### config.mk
export PLATFORM = ihp-sg13g2
export DESIGN_NAME = mem_stage
export DESIGN_NICKNAME = d
export VERILOG_FILES = /design/src/rtl/mem_stage_pkg.sv /design/src/rtl/mem_align.sv /design/src/rtl/mem_stage.sv
export SDC_FILE = /design/constraint.sdc
export NUM_CORES = 1
export LEC_CHECK = 0
export BUFFER_PORTS_ARGS = -buffer_cell sg13g2_buf_1
export CORE_ASPECT_RATIO = 0.9
export CORE_MARGIN = 20
export CORE_UTILIZATION = 55
export CTS_CLUSTER_SIZE = 5
export DETAILED_ROUTE_END_ITERATION = 12
export PLACE_DENSITY = 0.89
export SLEW_MARGIN = 20
export SYNTH_ARGS = -nofsm -noshare
export SYNTH_HDL_FRONTEND = slang
export SYNTH_SLANG_ARGS = --single-unit
### constraint.sdc
create_clock -name clk -period 1.66 [get_ports clk]
set_input_delay 0 -clock clk [delete_from_list [all_inputs] [get_ports clk]]
set_output_delay 0 -clock clk [all_outputs]
set_load 0.03 [all_outputs]
### src/rtl/mem_stage_pkg.sv
// Shared RV32I pipeline types for the memory stage: stage registers,
// load/store funct3 encodings and the memory FSM state enum.
package rv32i_types;

    localparam logic [6:0] op_load  = 7'b0000011;
    localparam logic [6:0] op_store = 7'b0100011;

    typedef enum logic [2:0] {
        lb  = 3'b000,
        lh  = 3'b001,
        lw  = 3'b010,
        lbu = 3'b100,
        lhu = 3'b101
    } load_f3_t;

    typedef enum logic [2:0] {
        sb = 3'b000,
        sh = 3'b001,
        sw = 3'b010
    } store_f3_t;

    typedef enum logic {
        MEM_IDLE,
        MEM_WAIT
    } mem_state_t;

    typedef struct packed {
        logic [31:0] pc;
        logic [31:0] inst;
        logic        valid;
        logic [4:0]  rd_s;
        logic [5:0]  dest_phys_new;
        logic [5:0]  dest_phys_old;
        logic [4:0]  dest_arch;
        logic        regf_we;
        logic [3:0]  regfilemux_sel;
        logic [31:0] alu_out;
        logic        br_en;
        logic [31:0] u_imm;
        logic [31:0] rs2_v;
    } ex_mem_stage_reg_t;

    typedef struct packed {
        logic [31:0] pc;
        logic [31:0] inst;
        logic        valid;
        logic [4:0]  rd_s;
        logic [5:0]  dest_phys_new;
        logic [5:0]  dest_phys_old;
        logic [4:0]  dest_arch;
        logic        regf_we;
        logic [3:0]  regfilemux_sel;
        logic [31:0] alu_out;
        logic        br_en;
        logic [31:0] u_imm;
        logic [31:0] load_data;
        logic [31:0] mem_addr;
        logic [3:0]  mem_rmask;
        logic [3:0]  mem_wmask;
        logic [31:0] mem_wdata;
        logic [31:0] mem_rdata;
        logic        misaligned;
    } mem_wb_stage_reg_t;

endpackage

### src/rtl/mem_align.sv
// Byte-lane helper for the memory stage: access mask, store-data lane shift,
// load extract/extend and (with MEM_MISALIGN_CHECK_EN) misalignment detection.
module mem_align
    import rv32i_types::*;
(
    input  logic [2:0]  funct3,
    input  logic [1:0]  addr_lo,
    input  logic [31:0] rs2_v,
    input  logic [31:0] rdata,
    output logic [3:0]  mask,
    output logic [31:0] wdata,
    output logic [31:0] load_data,
    output logic        misaligned
);

    logic [3:0]  base_mask;
    logic [31:0] rshift;

    // Size-based mask, shifted into the addressed lanes (truncated to 4 bits).
    always_comb begin
        base_mask = 4'b1111;
        case ({1'b0, funct3[1:0]})
            sb:      base_mask = 4'b0001;
            sh:      base_mask = 4'b0011;
            default: base_mask = 4'b1111;
        endcase
        mask  = base_mask << addr_lo;
        wdata = rs2_v << {addr_lo, 3'b000};
    end

    // Move the addressed bytes down to bit 0, then sign- or zero-extend.
    always_comb begin
        rshift    = rdata >> {addr_lo, 3'b000};
        load_data = rshift;
        case (funct3)
            lb:      load_data = {{24{rshift[7]}}, rshift[7:0]};
            lh:      load_data = {{16{rshift[15]}}, rshift[15:0]};
            lbu:     load_data = {24'b0, rshift[7:0]};
            lhu:     load_data = {16'b0, rshift[15:0]};
            default: load_data = rshift;
        endcase
    end

`ifdef MEM_MISALIGN_CHECK_EN
    assign misaligned = (funct3[1:0] == 2'b01 && addr_lo[0]) ||
                        (funct3[1] && addr_lo != 2'b00);
`else
    assign misaligned = 1'b0;
`endif

endmodule

### src/rtl/mem_stage.sv
// Memory stage: issues the data-memory request for loads/stores, stalls the
// upstream pipeline until dmem_resp, and registers the MEM/WB stage.
// Optional build macro: MEM_MISALIGN_CHECK_EN (suppress misaligned accesses).
module mem_stage
    import rv32i_types::*;
(
    input  logic              clk,
    input  logic              rst,
    input  ex_mem_stage_reg_t ex_mem,
    output mem_wb_stage_reg_t mem_wb,
    output logic              mem_stall,
    output logic [31:0]       dmem_addr,
    output logic [3:0]        dmem_rmask,
    output logic [3:0]        dmem_wmask,
    output logic [31:0]       dmem_wdata,
    input  logic [31:0]       dmem_rdata,
    input  logic              dmem_resp
);

    mem_state_t        state, state_next;
    mem_wb_stage_reg_t wb_next;
    logic              is_load, is_store, is_mem, mis, req;
    logic              align_mis;
    logic [3:0]        mask;
    logic [31:0]       load_data;

    mem_align u_align (
        .funct3    (ex_mem.inst[14:12]),
        .addr_lo   (ex_mem.alu_out[1:0]),
        .rs2_v     (ex_mem.rs2_v),
        .rdata     (dmem_rdata),
        .mask      (mask),
        .wdata     (dmem_wdata),
        .load_data (load_data),
        .misaligned(align_mis)
    );

    assign is_load   = ex_mem.valid && (ex_mem.inst[6:0] == op_load);
    assign is_store  = ex_mem.valid && (ex_mem.inst[6:0] == op_store);
    assign is_mem    = is_load || is_store;
    assign mis       = is_mem && align_mis;
    assign req       = is_mem && !mis;
    assign dmem_addr = {ex_mem.alu_out[31:2], 2'b00};

    // FSM state register.
    always_ff @(posedge clk) begin
        if (rst) state <= MEM_IDLE;
        else     state <= state_next;
    end

    // Next state, request masks and stall.
    always_comb begin
        state_next = state;
        mem_stall  = 1'b0;
        dmem_rmask = '0;
        dmem_wmask = '0;
        if (!rst) begin
            case (state)
                MEM_IDLE: begin
                    if (req) begin
                        dmem_rmask = is_load  ? mask : 4'b0000;
                        dmem_wmask = is_store ? mask : 4'b0000;
                        mem_stall  = 1'b1;
                        state_next = MEM_WAIT;
                    end
                end
                MEM_WAIT: begin
                    if (dmem_resp) state_next = MEM_IDLE;
                    else           mem_stall  = 1'b1;
                end
                default: state_next = MEM_IDLE;
            endcase
        end
    end

    // Assemble the MEM/WB contents; trace fields are zero for non-memory ops.
    always_comb begin
        wb_next                = '0;
        wb_next.pc             = ex_mem.pc;
        wb_next.inst           = ex_mem.inst;
        wb_next.valid          = ex_mem.valid;
        wb_next.rd_s           = ex_mem.rd_s;
        wb_next.dest_phys_new  = ex_mem.dest_phys_new;
        wb_next.dest_phys_old  = ex_mem.dest_phys_old;
        wb_next.dest_arch      = ex_mem.dest_arch;
        wb_next.regf_we        = ex_mem.regf_we && !mis;
        wb_next.regfilemux_sel = ex_mem.regfilemux_sel;
        wb_next.alu_out        = ex_mem.alu_out;
        wb_next.br_en          = ex_mem.br_en;
        wb_next.u_imm          = ex_mem.u_imm;
        wb_next.misaligned     = mis;
        if (is_mem) wb_next.mem_addr = dmem_addr;
        if (req && is_load) begin
            wb_next.load_data = load_data;
            wb_next.mem_rmask = mask;
            wb_next.mem_rdata = dmem_rdata;
        end
        if (req && is_store) begin
            wb_next.mem_wmask = mask;
            wb_next.mem_wdata = dmem_wdata;
        end
    end

    // MEM/WB register advances whenever the stage is not stalled.
    always_ff @(posedge clk) begin
        if (rst)             mem_wb <= '0;
        else if (!mem_stall) mem_wb <= wb_next;
    end

endmodule

* Yosys cells after proc, flatten, opt, wreduce, memory -nomap -nowiden
Cells that the tools add are included.
Storage, ports and cells: register bits after elaboration 294, output and inout bits 367, word-level logic and storage cells 55
Operators by class: equality and inequality tests 6, shift-type cells 3, multiplexer cells 19, bitwise operators 1, reduce and logical (&&, ||, !) cells 7
Operators with widths (number):
- 32-bit case mux with 4 select lines | 1
- 32-bit two-way mux | 3
- 36-bit two-way mux | 1
- 4-bit two-way mux | 9
- 32-bit by 5-bit << shifter with 32-bit output | 1
- 32-bit by 5-bit >> shifter with 32-bit output | 1
- 4-bit case mux with 2 select lines | 1
- 7-bit by 2-bit == test with 1-bit output (second input constant) | 1
- 7-bit by 6-bit == test with 1-bit output (second input constant) | 1
- 3-bit == test (second input constant) | 2
- 1-bit logical AND | 4
- 4-bit by 2-bit << shifter with 4-bit output | 1
- 3-bit by 1-bit == test with 1-bit output (second input constant) | 1
- 3-bit zero test | 1
- 1-bit two-way mux | 3
- 2-bit by 1-bit == test with 1-bit output (second input constant) | 1
- 2-bit zero test | 1
- 1-bit case mux with 2 select lines | 1
- 1-bit logical OR | 1
- 1-bit inverter | 1

* Longest topological paths before layout
Gate-level depths: netlist (run 1).
word-level depth 7, mapped depth 10, gate-level depth less buffers 6

* Hierarchy
From an unflattened synthesis (run 1), not the netlist that was laid out.
Second synthesis, totals: cell total of the unflattened synthesis 1558, area total of the unflattened synthesis 27141.6 µm²
Modules (own cells, without submodules):
- mem_stage | times used 1, cells each 1331, area each 24833.7 µm², sequential area each 14353.7 µm²
- mem_align | times used 1, cells each 227, area each 2307.9 µm², sequential area each 0.0 µm²

* Worst setup path after synthesis (run 1)
OpenSTA, ideal clock, no wires.
path kind register to register, start register state, end register mem_wb[127] (netlist name), setup time 0.128 ns, arrival 0.943 ns, slack 0.589 ns, cell stages (with the launch flop) 11, buffers on the path 4, path through dfrbpq_1 -> buf_4 -> inv_1 -> nor3_1 -> a21oi_1 -> buf_4 -> inv_8 -> buf_8 -> buf_4 -> nand2_1 -> o21ai_1
Between the ends: longest elaborated chain between the ends 3
Ends and longest elaborated chain:
- start: declaration | RTL line mem_stage.sv:20 | mem_state_t state, state_next;
- start signal: assignment | RTL line mem_stage.sv:48 | else state <= state_next;
- 1-bit inverter
- 1-bit case mux with 2 select lines (*) | RTL line mem_stage.sv:58 | case (state)
- 1-bit two-way mux (*)
- net mem_stall | RTL line mem_stage.sv:11 | output logic mem_stall,
- end signal: assignment | RTL line mem_stage.sv:107 | else if (!mem_stall) mem_wb <= wb_next;
- end: declaration | RTL line mem_stage.sv:10 | output mem_wb_stage_reg_t mem_wb,
Mark *: on every way through the listed nets, which the timed path passes. The rest lies on a longest branch. A chain may end at the register's enable or synchronous reset.

* Worst setup path after layout (run 1)
start register state, end register mem_wb[86] (netlist name)
Between the ends: longest elaborated chain between the ends 3
Ends and longest elaborated chain (RTL line):
- 1-bit inverter
- 1-bit case mux with 2 select lines (*) | mem_stage.sv:58
- 1-bit two-way mux (*)
Mark *: on every way between the ends. The rest lies on a longest branch, timed or not.

==> results.py, run 1 <==
metrics = {
    "outcome": {
        "outcome": "finished with violations",
        "violations": "max-fanout violations",
    },
    "clock_tree": {
        "clk_latency_ns": 0.39,
        "h-tree-depth": 4,
        "cts_buffer_depth": 3,
        "cts_tree": "built",
        "clock_tree.root_cell": "buf_8",
        "cts_made_buffers": 76,
        "clock-sinks": 292,
        "clk_pin_slew_ns": 0.02,
    },
    "final_layout": {
        "layout-drive-gt1-share_pct": 4.37,
        "area_growth_pct": 51.7,
        "diodes": 0,
        "fin_area_sq_um": 38900,
        "nNetsFinal": 2986,
    },
    "global_routing": {
        "grt_max_degree": 17,
        "grt_overflow": 0,
        "antenna_found_initial": 0,
        "grt_pass1_vias": 16845,
        "grt_pass1_wl_mm": 146,
        "grt_usage_pct": 20.2,
    },
    "floorplanning": {
        "die_area_sq_um": 65500,
        "start_util_pct": 56.3,
        "fp.coreArea_sq_um": 45500,
        "dieWidth_um": 268,
        "num_io_pins": 591,
        "tap_cells": 0,
        "num_rows": 53,
        "fp.dieH_um": 245,
    },
    "placed_design": {
        "dpl_cell_area_sq_um": 31800,
        "port_buffers": 585,
        "hpwlAfterDp_mm": 61.0,
        "place_congestion": 0.664,
    },
    "pwr": {
        "switching_share_pct": 19.1,
        "p_comb_share_pct": 7.7,
        "p_per_area_nw_per_um2": 554,
        "switchingPower_mw": 4.12,
        "leakage_nw": 802,
        "vdd.ir_drop.worst_v": 0.00827,
        "p_int_mw": 17.4,
        "sequentialPowerShare_pct": 45.6,
        "power_frac_clock_pct": 46.7,
    },
    "sta": {
        "whs_ns": 0.0555,
        "min_period_over_period_pct": 96.0,
        "grt_setup_unrepaired": "no",
        "fmax_mhz": 628,
        "drv_slew": 0,
        "drv_fanout": 1,
        "finClkSkew_ns": 0.0123,
        "finalHoldViolCount": 0,
        "finalSetupViolCount": 0,
        "relSlewSlack_pct": 80.7,
        "period_needed_ns": 1.59,
        "worst_pin_slew_ns": 0.483,
    },
    "drt": {
        "routedWlPerCell_um": 37.4,
        "first_iter_violations": 2577,
        "vias_per_cell": 6.47,
        "drc": 0,
        "drtPass1Iterations": 5,
        "vias": 17892,
        "ant_nets": 0,
        "drt-total-wl_mm": 103,
    },
    "synth": {
        "synthDominantAreaCellType": "dfrbpq_1",
        "synth.distinct_cells": 35,
        "syn_area_per_cell_sq_um": 16.6,
        "synthDominantCellAreaShare_pct": 55.8,
        "synth_area_sq_um": 25600,
        "synth_comb_area_leader": "simple AND/OR/NAND/NOR gates",
        "synthFlopType": "dfrbpq_1",
        "synthTopCellsByArea": "dfrbpq_1, nand2_1, a21oi_1",
        "yosys-top-cells-count": "nand2_1, dfrbpq_1, a21oi_1, buf_1, nand3_1",
        "yosys.area_share.simple_pct": 19.9,
        "syn_inst": 1547,
        "synth-compound-area-share_pct": 13.1,
        "yosys.cell_count.top_type": "nand2_1",
        "yosys_warnings": 1,
        "synth.yosys.seq_area_share_pct": 55.8,
        "synth_xor_area_share_pct": 0.0567,
        "synth_seq_cells": 292,
        "synthMuxAreaShare_pct": 2.49,
    },
    "worst_setup_path": {
        "critPathMaxStageDelay_ns": 0.20,
        "criticalPathCategory": "reg -> reg",
        "reg2reg_depth": 9,
        "r2r_setup_slack_ns": 0.07,
        "cp-start-kind": "register",
        "cp_common_cell": "buf_1",
        "cp_slowest_cell": "buf_1",
        "regToRegStartpoint": "state$_DFF_P_",
        "r2r_end": "mem_wb[86]$_SDFFE_PP0N_",
        "crit_fanout": 8,
        "arrival_ns": 1.86,
        "cp_cell_sequence": "nor2_1 > buf_1 > buf_1 > buf_1 > buf_1 > buf_1 > nor4_1 > a21oi_1 > nor2_1",
        "cp-end-kind": "register",
        "worst_ep_required_time_ns": 1.92,
    },
    "min_path": {
        "holdPathEnd": "mem_wb[42]$_SDFFE_PP0N_",
        "worstHoldStart": "ex_mem[65]",
        "holdPathStages": 4,
        "hold_path.class": "in -> reg",
    },
    "run": {
        "drv_cap": 0,
    },
}
worst max path at each step:
stage / from / to / slack [ns]
floorplan: state$_DFF_P_ / mem_wb[127]$_SDFFE_PP0N_ / 0.59
global placement: ex_mem[128] / mem_wb[234]$_SDFFE_PP0N_ / 0.10
detailed placement: ex_mem[131] / mem_wb[61]$_SDFFE_PP0N_ / -0.04
CTS: ex_mem[124] / mem_stall / 0.02
global route: state$_DFF_P_ / mem_wb[81]$_SDFFE_PP0N_ / 0.02
finish: state$_DFF_P_ / mem_wb[86]$_SDFFE_PP0N_ / 0.07
critical path: cells and delay by family, from the launching register on:
kind | cells | cell delay, ns
buffers and inverters | 5 | 0.93
AND/OR/NAND/NOR | 3 | 0.26
flip-flops | 1 | 0.18
AO/OA/AOI/OAI | 1 | 0.11
per-stage QoR:
step | worst slack, ns | cells | TNS [ns] | total power [mW] | utilization [%]
after floorplan | 0.589 | 1842 | 0 | 10.6 | -
after global placement | 0.102 | 2469 | 0 | 11.0 | 69.8
after detailed placement | -0.0440 | 2472 | -0.358 | 11.0 | 69.9
after CTS | 0.0193 | 2761 | 0 | 21.1 | 85.4
after global routing | 0.0151 | 2766 | 0 | 21.8 | 85.5
final | 0.0671 | 2766 | 0 | 21.5 | 85.5
cells in the final DEF (no fill, tap or decap), drive strengths merged, types with 23 or more instances in the layout:
cell,count
nand2,438
dlygate4sd3,207
nor2,51
tiehi,292
and2,33
inv,43
a21oi,287
buf,886
mux2,33
nor4,36
o21ai,50
nand3,62
a22oi,23
dfrbpq,292
state kept, by name (all words and copies together), names as in the netlist:
| name | flops |
|---|---|
| mem_wb | 291 |
| state | 1 |
cell type report:
class	count	area, sq um
flip-flops and latches	292	14300
repair buffers	1011	9400
multi-input cells	1041	9090
fillers	1353	6610
clock buffers	82	3680
tie cells	297	2160
inverters	43	249
layer usage:
layer	global-route usage [%]	wire length (um)	up-vias
Metal5	0.172	665	-
Metal4	5.81	16200	96
Metal3	26.9	39900	1854
Metal2	51.7	46700	8442
Metal1	-	-	7500
timing repair:
action                                  CTS  global route
hold buffers                            207             0
setup buffers                             0             5
endpoints found under the setup margin    0            52
resized for setup                         0             3
hold endpoints to repair                261             0
cell families after synthesis:
kind of cell    count (synthesis)
compound gates                363
buf+inv                       212
xor+xnor                        1
mux                            34
simple gates                  643
other cells                     2
flops                         292
power by group through the flow:
stage | clock network [mW] | logic (mW) | registers [mW]
finish | 10.1 | 1.65 | 9.82
global route | 10.3 | 1.73 | 9.83
CTS | 9.81 | 1.50 | 9.80
detailed placement | 0 | 1.16 | 9.86
global placement | 0 | 1.14 | 9.85
floorplan | 0 | 0.527 | 10.0
Note: power is estimated with default switching activity, not from simulation.
==> run 2: changes to the inputs <==
--- a/config.mk
+++ b/config.mk
@@ -6,13 +6,14 @@
 export NUM_CORES = 1
 export LEC_CHECK = 0
 export BUFFER_PORTS_ARGS = -buffer_cell sg13g2_buf_1
-export CORE_ASPECT_RATIO = 0.9
+export CORE_ASPECT_RATIO = 0.8
 export CORE_MARGIN = 20
 export CORE_UTILIZATION = 55
 export CTS_CLUSTER_SIZE = 5
 export DETAILED_ROUTE_END_ITERATION = 12
-export PLACE_DENSITY = 0.89
+export PLACE_DENSITY = 0.88
 export SLEW_MARGIN = 20
 export SYNTH_ARGS = -nofsm -noshare
 export SYNTH_HDL_FRONTEND = slang
+export SYNTH_HIERARCHICAL = 1
 export SYNTH_SLANG_ARGS = --single-unit
==> run 2 against run 1 <==
Effect of this change: the run ends with max-fanout violations, negative setup slack unresolved; sequential power is essentially flat; final area is 4.4% higher; critical endpoint is now dmem_wmask[2]; clock power barely moved; global-route usage shrank 0.50 points; combinational power increased by 16%; wire length up 3.3%; fmax down 7.9%; die area rose by 5.1%; synthesized cell count increased by 0.71%.
==> results.py, run 2 <==
metrics = {
    "worst_setup_path": {
        "path_delay_family": "simple AND/OR/NAND/NOR gates",
        "cp-start-kind": "register",
        "cp.buffers_inverters": 2,
        "critPathMaxStageDelay_ns": 0.37,
        "cp-end-kind": "output port",
        "r2r_setup_slack_ns": 0.12,
        "cp_common_cell": "buf_1",
        "reg2reg_depth": 8,
        "crit_fanout": 5,
        "regToRegStartpoint": "state$_DFF_P_",
        "r2r_end": "mem_wb[123]$_SDFFE_PP0N_",
        "worst_ep_required_time_ns": 1.66,
        "cp_cell_sequence": "buf_1 > nor2_1 > nand3_1 > nor3_1 > and2_1 > buf_1",
        "arrival_ns": 1.73,
        "criticalPathCategory": "reg -> out",
        "cp_slowest_cell": "nor3_1",
    },
    "clock_tree": {
        "clock_tree.root_cell": "buf_8",
        "cts_buffer_depth": 3,
        "cts_tree": "built",
        "clock-sinks": 293,
        "h-tree-depth": 4,
        "clk_pin_slew_ns": 0.02,
        "clk_latency_ns": 0.40,
        "cts_made_buffers": 76,
    },
    "drt": {
        "wl_metal4_mm": 15.6,
        "wl_metal3_mm": 41.3,
        "drc": 0,
        "vias_per_cell": 6.37,
        "wl_metal2_mm": 49.0,
        "drt-total-wl_mm": 107,
        "routedWlPerCell_um": 38.5,
        "drtPass1Iterations": 5,
        "ant_nets": 0,
        "first_iter_violations": 2358,
        "vias": 17660,
    },
    "synth": {
        "synthDominantAreaCellType": "dfrbpq_1",
        "syn_inst": 1558,
        "synth_comb_area_leader": "simple AND/OR/NAND/NOR gates",
        "synth.yosys.seq_area_share_pct": 52.9,
        "synth_xor_area_share_pct": 0,
        "yosys-top-cells-count": "nor2b_1, dfrbpq_1, mux2_1, o21ai_1, nand2_1",
        "synth_seq_cells": 293,
        "synthFlopType": "dfrbpq_1",
        "yosys.area_share.simple_pct": 18.4,
        "yosys.cell_count.top_type": "nor2b_1",
        "synthDominantCellAreaShare_pct": 52.9,
        "syn_area_per_cell_sq_um": 17.4,
        "synthMuxAreaShare_pct": 11.9,
        "synth_area_sq_um": 27100,
        "synth-compound-area-share_pct": 7.48,
        "synthTopCellsByArea": "dfrbpq_1, mux2_1, nor2b_1",
        "synth.distinct_cells": 33,
        "yosys_warnings": 4,
    },
    "final_layout": {
        "area_growth_pct": 49.5,
        "reg_top3": "mem_wb x292, state x1",
        "final_common_cell": "buf_1",
        "fill_cells": 1359,
        "nNetsFinal": 2993,
        "layout_common_cells": "buf_1, nor2b_1, dfrbpq_1, tiehi, dlygate4sd3_1",
        "layout-drive-gt1-share_pct": 4.76,
        "fin_area_sq_um": 40600,
        "largest_register_ffs": 292,
        "diodes": 0,
        "regMostFlops": "mem_wb",
        "fin_cells": 2773,
    },
    "outcome": {
        "violations": "max-fanout violations, negative setup slack",
        "outcome": "finished with violations",
    },
    "sta": {
        "drv_fanout": 1,
        "drv_slew": 0,
        "grt_setup_unrepaired": "yes",
        "fmax_mhz": 578,
        "setup_slack_ns": -0.0701,
        "whs_ns": 0.0578,
        "min_period_over_period_pct": 104,
        "worst_pin_slew_ns": 0.568,
        "finClkSkew_ns": 0.0132,
        "finalHoldViolCount": 0,
        "relSlewSlack_pct": 77.3,
        "period_needed_ns": 1.73,
        "finalSetupViolCount": 8,
    },
    "floorplanning": {
        "fp.coreArea_sq_um": 47800,
        "tap_cells": 0,
        "fp.dieH_um": 239,
        "num_io_pins": 591,
        "dieWidth_um": 288,
        "die_area_sq_um": 68800,
        "num_rows": 51,
        "start_util_pct": 56.7,
    },
    "min_path": {
        "holdPathEnd": "mem_wb[59]$_SDFFE_PP0N_",
        "worstHoldStart": "ex_mem[18]",
        "holdPathStages": 6,
        "hold_path.class": "in -> reg",
    },
    "placed_design": {
        "place_congestion": 0.667,
        "dpl.cell_count": 2469,
        "port_buffers": 586,
        "dpl_cell_area_sq_um": 33300,
        "hpwlAfterDp_mm": 62.8,
    },
    "pwr": {
        "vdd.ir_drop.worst_v": 0.0111,
        "p_per_area_nw_per_um2": 538,
        "leakage_nw": 889,
    },
    "run": {
        "drv_cap": 0,
    },
    "global_routing": {
        "grt_pass1_vias": 16695,
        "grt_usage_pct": 19.7,
        "grt_overflow": 0,
        "antenna_found_initial": 0,
        "grt_pass1_wl_mm": 150,
        "grt_max_degree": 17,
    },
}
[run 2: cell count changes in the layout (fill, tap and decap cells not counted), moves of 11 or more]
cell	change
a21oi_1	-231
a22oi_1	-22
and2_1	+11
buf_1	-49
buf_4	+18
dlygate4sd3_1	+14
inv_1	+99
mux2_1	+135
nand2_1	-277
nand3_1	-58
nor2_1	-27
nor2b_1	+313
nor4_1	-31
o21ai_1	+116
[run 2: repair_timing]
| action | 4_1_cts | 5_1_grt |
|---|---|---|
| pin swaps | 0 | 0 |
| setup buffers | 0 | 1 |
| hold endpoints to repair | 253 | 0 |
| endpoints found under the setup margin | 8 | 9 |
| hold buffers | 221 | 0 |
| gates cloned | 0 | 0 |
| gates resized for setup | 0 | 1 |
[run 2: cells by family (layout without fill, tap and decap cells)]
kind of cell / after synthesis / count (layout)
muxes: 173 / 173
AOI/OAI and AO/OA: 223 / 223
other: 3 / 298
DFF: 293 / 293
buffers and inverters: 286 / 1206
and+or+nand+nor: 580 / 580
[run 2: per-stage QoR]
stage | worst slack, ns | utilization (%) | setup TNS [ns] | power (mW)
2_1_floorplan | 0.557 | - | 0 | 10.8
3_3_place_gp | 0.146 | 69.6 | 0 | 11.2
3_5_place_dp | 0.0975 | 69.6 | 0 | 11.3
4_1_cts | -0.0512 | 84.8 | -0.247 | 21.4
5_1_grt | -0.165 | 84.8 | -1.24 | 22.2
6_report | -0.0701 | 84.8 | -0.456 | 21.8
[run 2: layout make-up]
cell class,instances,area [sq um],area share (%)
Sequential cell,293,14400,35.4
Multi-Input combinational cell,976,10300,25.3
Timing Repair Buffer,984,9360,23.1
Clock buffer,81,3650,9.00
Tie cell,298,2160,5.33
Inverter,140,762,1.88
Clock inverter,1,7.26,0.0179
[run 2: power breakdown]
part | total (mW) | internal (mW) | switching (mW)
combinational | 1.91 | 0.811 | 1.10
sequential | 9.85 | 9.76 | 0.0911
clock | 10.0 | 7.03 | 3.01
[run 2: worst min-delay path, delay by kind of cell]
family | cells | cell delay (ns)
mux | 1 | 0.12
simple gates | 2 | 0.11
compound gates | 2 | 0.11
buf+inv | 1 | 0.07
[run 2: per-layer routing]
layer	track usage, %	vias to the layer above	part of all wire (%)
Metal1	-	7314	-
Metal2	49.6	8404	46
Metal3	27.0	1844	39
Metal4	5.08	98	15
Metal5	0.325	-	0.93
[run 2: worst max path at each step]
stage                                     endpoint  cells after the start           from  slack [ns]
final                                dmem_wmask[2]                      6  state$_DFF_P_       -0.07
after global routing                 dmem_wmask[3]                      6  state$_DFF_P_       -0.17
after CTS                            dmem_wmask[2]                      6  state$_DFF_P_       -0.05
after detailed placement  mem_wb[239]$_SDFFE_PP0N_                      7    ex_mem[127]         0.1
after global placement    mem_wb[240]$_SDFFE_PP0N_                      7    ex_mem[127]        0.15
after floorplan                      state$_DFF_P_                      8  state$_DFF_P_        0.56
==> run 3: changes to the inputs <==
--- a/config.mk
+++ b/config.mk
@@ -5,10 +5,11 @@
 export SDC_FILE = /design/constraint.sdc
 export NUM_CORES = 1
 export LEC_CHECK = 0
+export ABC_AREA = 1
 export BUFFER_PORTS_ARGS = -buffer_cell sg13g2_buf_1
 export CORE_ASPECT_RATIO = 0.8
 export CORE_MARGIN = 20
-export CORE_UTILIZATION = 55
+export CORE_UTILIZATION = 56
 export CTS_CLUSTER_SIZE = 5
 export DETAILED_ROUTE_END_ITERATION = 12
 export PLACE_DENSITY = 0.88
==> run 3 against run 2 <==
Effect of this change: the flow finishes with violations (max-fanout violations); cell count up 16%; register-to-register slack about the same; combinational power down 5%; sequential share of layout area down 1.0 points; first-iteration DRC count up 24%; clock-buffer cell count unchanged; worst setup slack better by 0.19 ns; non-clock buffer count up 64.
==> results.py, run 3 <==
metrics = {
    "final_layout": {
        "layout_common_cells": "buf_1, nand2_1, dfrbpq_1, tiehi, nand3_1",
        "area_growth_pct": 45.1,
        "diodes": 0,
        "final_common_cell": "buf_1",
        "regMostFlops": "mem_wb",
        "layout-drive-gt1-share_pct": 3.99,
        "reg_top3": "mem_wb x292, state x1",
        "largest_register_ffs": 292,
        "nNetsFinal": 3430,
        "fin_cells": 3210,
    },
    "worst_setup_path": {
        "cp_cell_sequence": "inv_1 > nand2_1 > nand2_2 > buf_8 > buf_1 > buf_1 > buf_2 > nand3_1 > nand2_1",
        "criticalPathCategory": "reg -> reg",
        "cp_slowest_cell": "buf_1",
        "crit_fanout": 8,
        "r2r_end": "mem_wb[144]$_SDFFE_PP0N_",
        "worst_ep_required_time_ns": 1.90,
        "critPathMaxStageDelay_ns": 0.20,
        "cp-start-kind": "register",
        "regToRegStartpoint": "state$_DFF_P_",
        "cp.buffers_inverters": 5,
        "reg2reg_depth": 9,
        "arrival_ns": 1.78,
        "path_delay_family": "buffers and inverters",
        "cp-end-kind": "register",
        "r2r_setup_slack_ns": 0.12,
    },
    "synth": {
        "synthDominantCellAreaShare_pct": 49.9,
        "syn_inst": 1987,
        "synthDominantAreaCellType": "dfrbpq_1",
        "yosys-top-cells-count": "nand2_1, dfrbpq_1, nand3_1, inv_1, nor2b_1",
        "yosys.cell_count.top_type": "nand2_1",
        "synthTopCellsByArea": "dfrbpq_1, nand2_1, nand3_1",
        "synth.distinct_cells": 29,
        "synth_area_sq_um": 28800,
        "yosys_warnings": 4,
        "syn_area_per_cell_sq_um": 14.5,
        "synth.yosys.seq_area_share_pct": 49.9,
        "synthFlopType": "dfrbpq_1",
        "synth_seq_cells": 293,
    },
    "min_path": {
        "holdPathStages": 4,
        "worstHoldStart": "ex_mem[124]",
        "holdPathEnd": "mem_wb[229]$_SDFFE_PP0N_",
        "hold_path.class": "in -> reg",
    },
    "sta": {
        "relSlewSlack_pct": 84.8,
        "finalSetupViolCount": 0,
        "drv_fanout": 1,
        "finalHoldViolCount": 0,
        "fin_tns_setup_ns": 0,
        "fmax_mhz": 648,
        "drv_slew": 0,
        "worst_pin_slew_ns": 0.381,
        "grt_setup_unrepaired": "no",
        "finClkSkew_ns": 0.00857,
        "min_period_over_period_pct": 93.0,
        "setup_slack_ns": 0.117,
        "period_needed_ns": 1.54,
    },
    "clock_tree": {
        "clk_pin_slew_ns": 0.02,
        "clock-sinks": 293,
        "clock_tree.root_cell": "buf_8",
        "clk_latency_ns": 0.39,
        "cts_buffer_depth": 3,
        "cts_made_buffers": 76,
        "cts_tree": "built",
        "h-tree-depth": 4,
    },
    "pwr": {
        "p_per_area_nw_per_um2": 520,
        "leakage_nw": 889,
        "vdd.ir_drop.worst_v": 0.0133,
        "finalPower_mw": 21.7,
    },
    "drt": {
        "drc": 0,
        "first_iter_violations": 2929,
        "vias": 20431,
        "vias_per_cell": 6.36,
        "ant_nets": 0,
        "drtPass1Iterations": 5,
        "drt-total-wl_mm": 111,
        "routedWlPerCell_um": 34.7,
    },
    "global_routing": {
        "grt_pass1_vias": 18955,
        "grt_usage_pct": 19.9,
        "grt_pass1_wl_mm": 158,
        "grt_overflow": 0,
        "grt_max_degree": 107,
        "antenna_found_initial": 0,
    },
    "floorplanning": {
        "fp.coreArea_sq_um": 49700,
        "dieWidth_um": 293,
        "die_area_sq_um": 71200,
        "num_rows": 52,
        "num_io_pins": 591,
        "tap_cells": 0,
        "start_util_pct": 57.9,
        "fp.dieH_um": 243,
    },
    "outcome": {
        "outcome": "finished with violations",
        "violations": "max-fanout violations",
    },
    "placed_design": {
        "port_buffers": 586,
        "dp_slack_ns": 0.0924,
        "place_congestion": 0.644,
        "hpwlAfterDp_mm": 69.9,
        "dpl.cell_count": 2931,
    },
    "run": {
        "drv_cap": 0,
    },
}
-- run 3: worst max-delay path by stage --
stage / start / endpoint / slack, ns / cells past startpoint
after CTS: state$_DFF_P_ / mem_stall / 0.05 / 6
after global placement: ex_mem[124] / mem_wb[122]$_SDFFE_PP0N_ / 0.09 / 11
after global routing: state$_DFF_P_ / mem_stall / 0.02 / 8
after detailed placement: ex_mem[124] / mem_wb[25]$_SDFFE_PP0N_ / 0.09 / 11
final: state$_DFF_P_ / mem_wb[144]$_SDFFE_PP0N_ / 0.12 / 9
after floorplan: ex_mem[65] / mem_wb[51]$_SDFFE_PP0N_ / 0.52 / 7
-- run 3: worst reg2reg max path, stage delays in order, from the launching register on --
cell and delay [ns]:
dfrbpq_1 0.17, inv_1 0.05, nand2_1 0.16, nand2_2 0.08, buf_8 0.10, buf_1 0.14, buf_1 0.20, buf_2 0.18
nand3_1 0.17, nand2_1 0.16
-- run 3: cell type report --
type	instances	area, sq um
Sequential cell	293	14400
Multi-Input combinational cell	1318	11100
Timing Repair Buffer	1048	9530
Fill cell	1625	7980
Clock buffer	81	3650
Tie cell	298	2160
Inverter	171	963
Clock inverter	1	7.26
-- run 3: logic make-up (layout without fill, tap and decap cells) --
kind of cell,after synthesis,in the layout,synth area share [%]
AO/OA/AOI/OAI,116,116,3.91
buffers and inverters,373,1301,11.6
flip-flops,293,293,49.9
multiplexers,1,1,0.0631
other,3,298,0.0757
AND/OR/NAND/NOR,1201,1201,34.5
-- run 3: through the flow --
stage,hold slack (ns),area (sq um),utilization (%)
final,0.0143,41700,84.0
after detailed placement,0.164,34900,70.2
after floorplan,0.101,30900,-
after global routing,0.0198,41700,84.0
after global placement,0.163,34900,70.2
after CTS,0.00416,41700,83.8
-- run 3: layer usage --
layer	vias up	wire [um]	share of wire, %	global-route usage (%)
Metal5	-	890	0.80	0.194
Metal4	114	16400	15	4.53
Metal3	2044	44100	40	28.1
Metal2	9544	49900	45	49.5
Metal1	8729	-	-	-
-- run 3: report_power, final --
part	internal (mW)	switching (mW)	total [mW]
Combinational	0.633	1.18	1.81
Clock	7.03	2.97	10.0
Sequential	9.79	0.103	9.89
-- run 3: timing repair --
item	CTS	global route
gates resized for setup	0	2
setup buffers	0	8
setup endpoints to repair	0	7
hold buffers	189	0
endpoints found under the hold margin	220	0
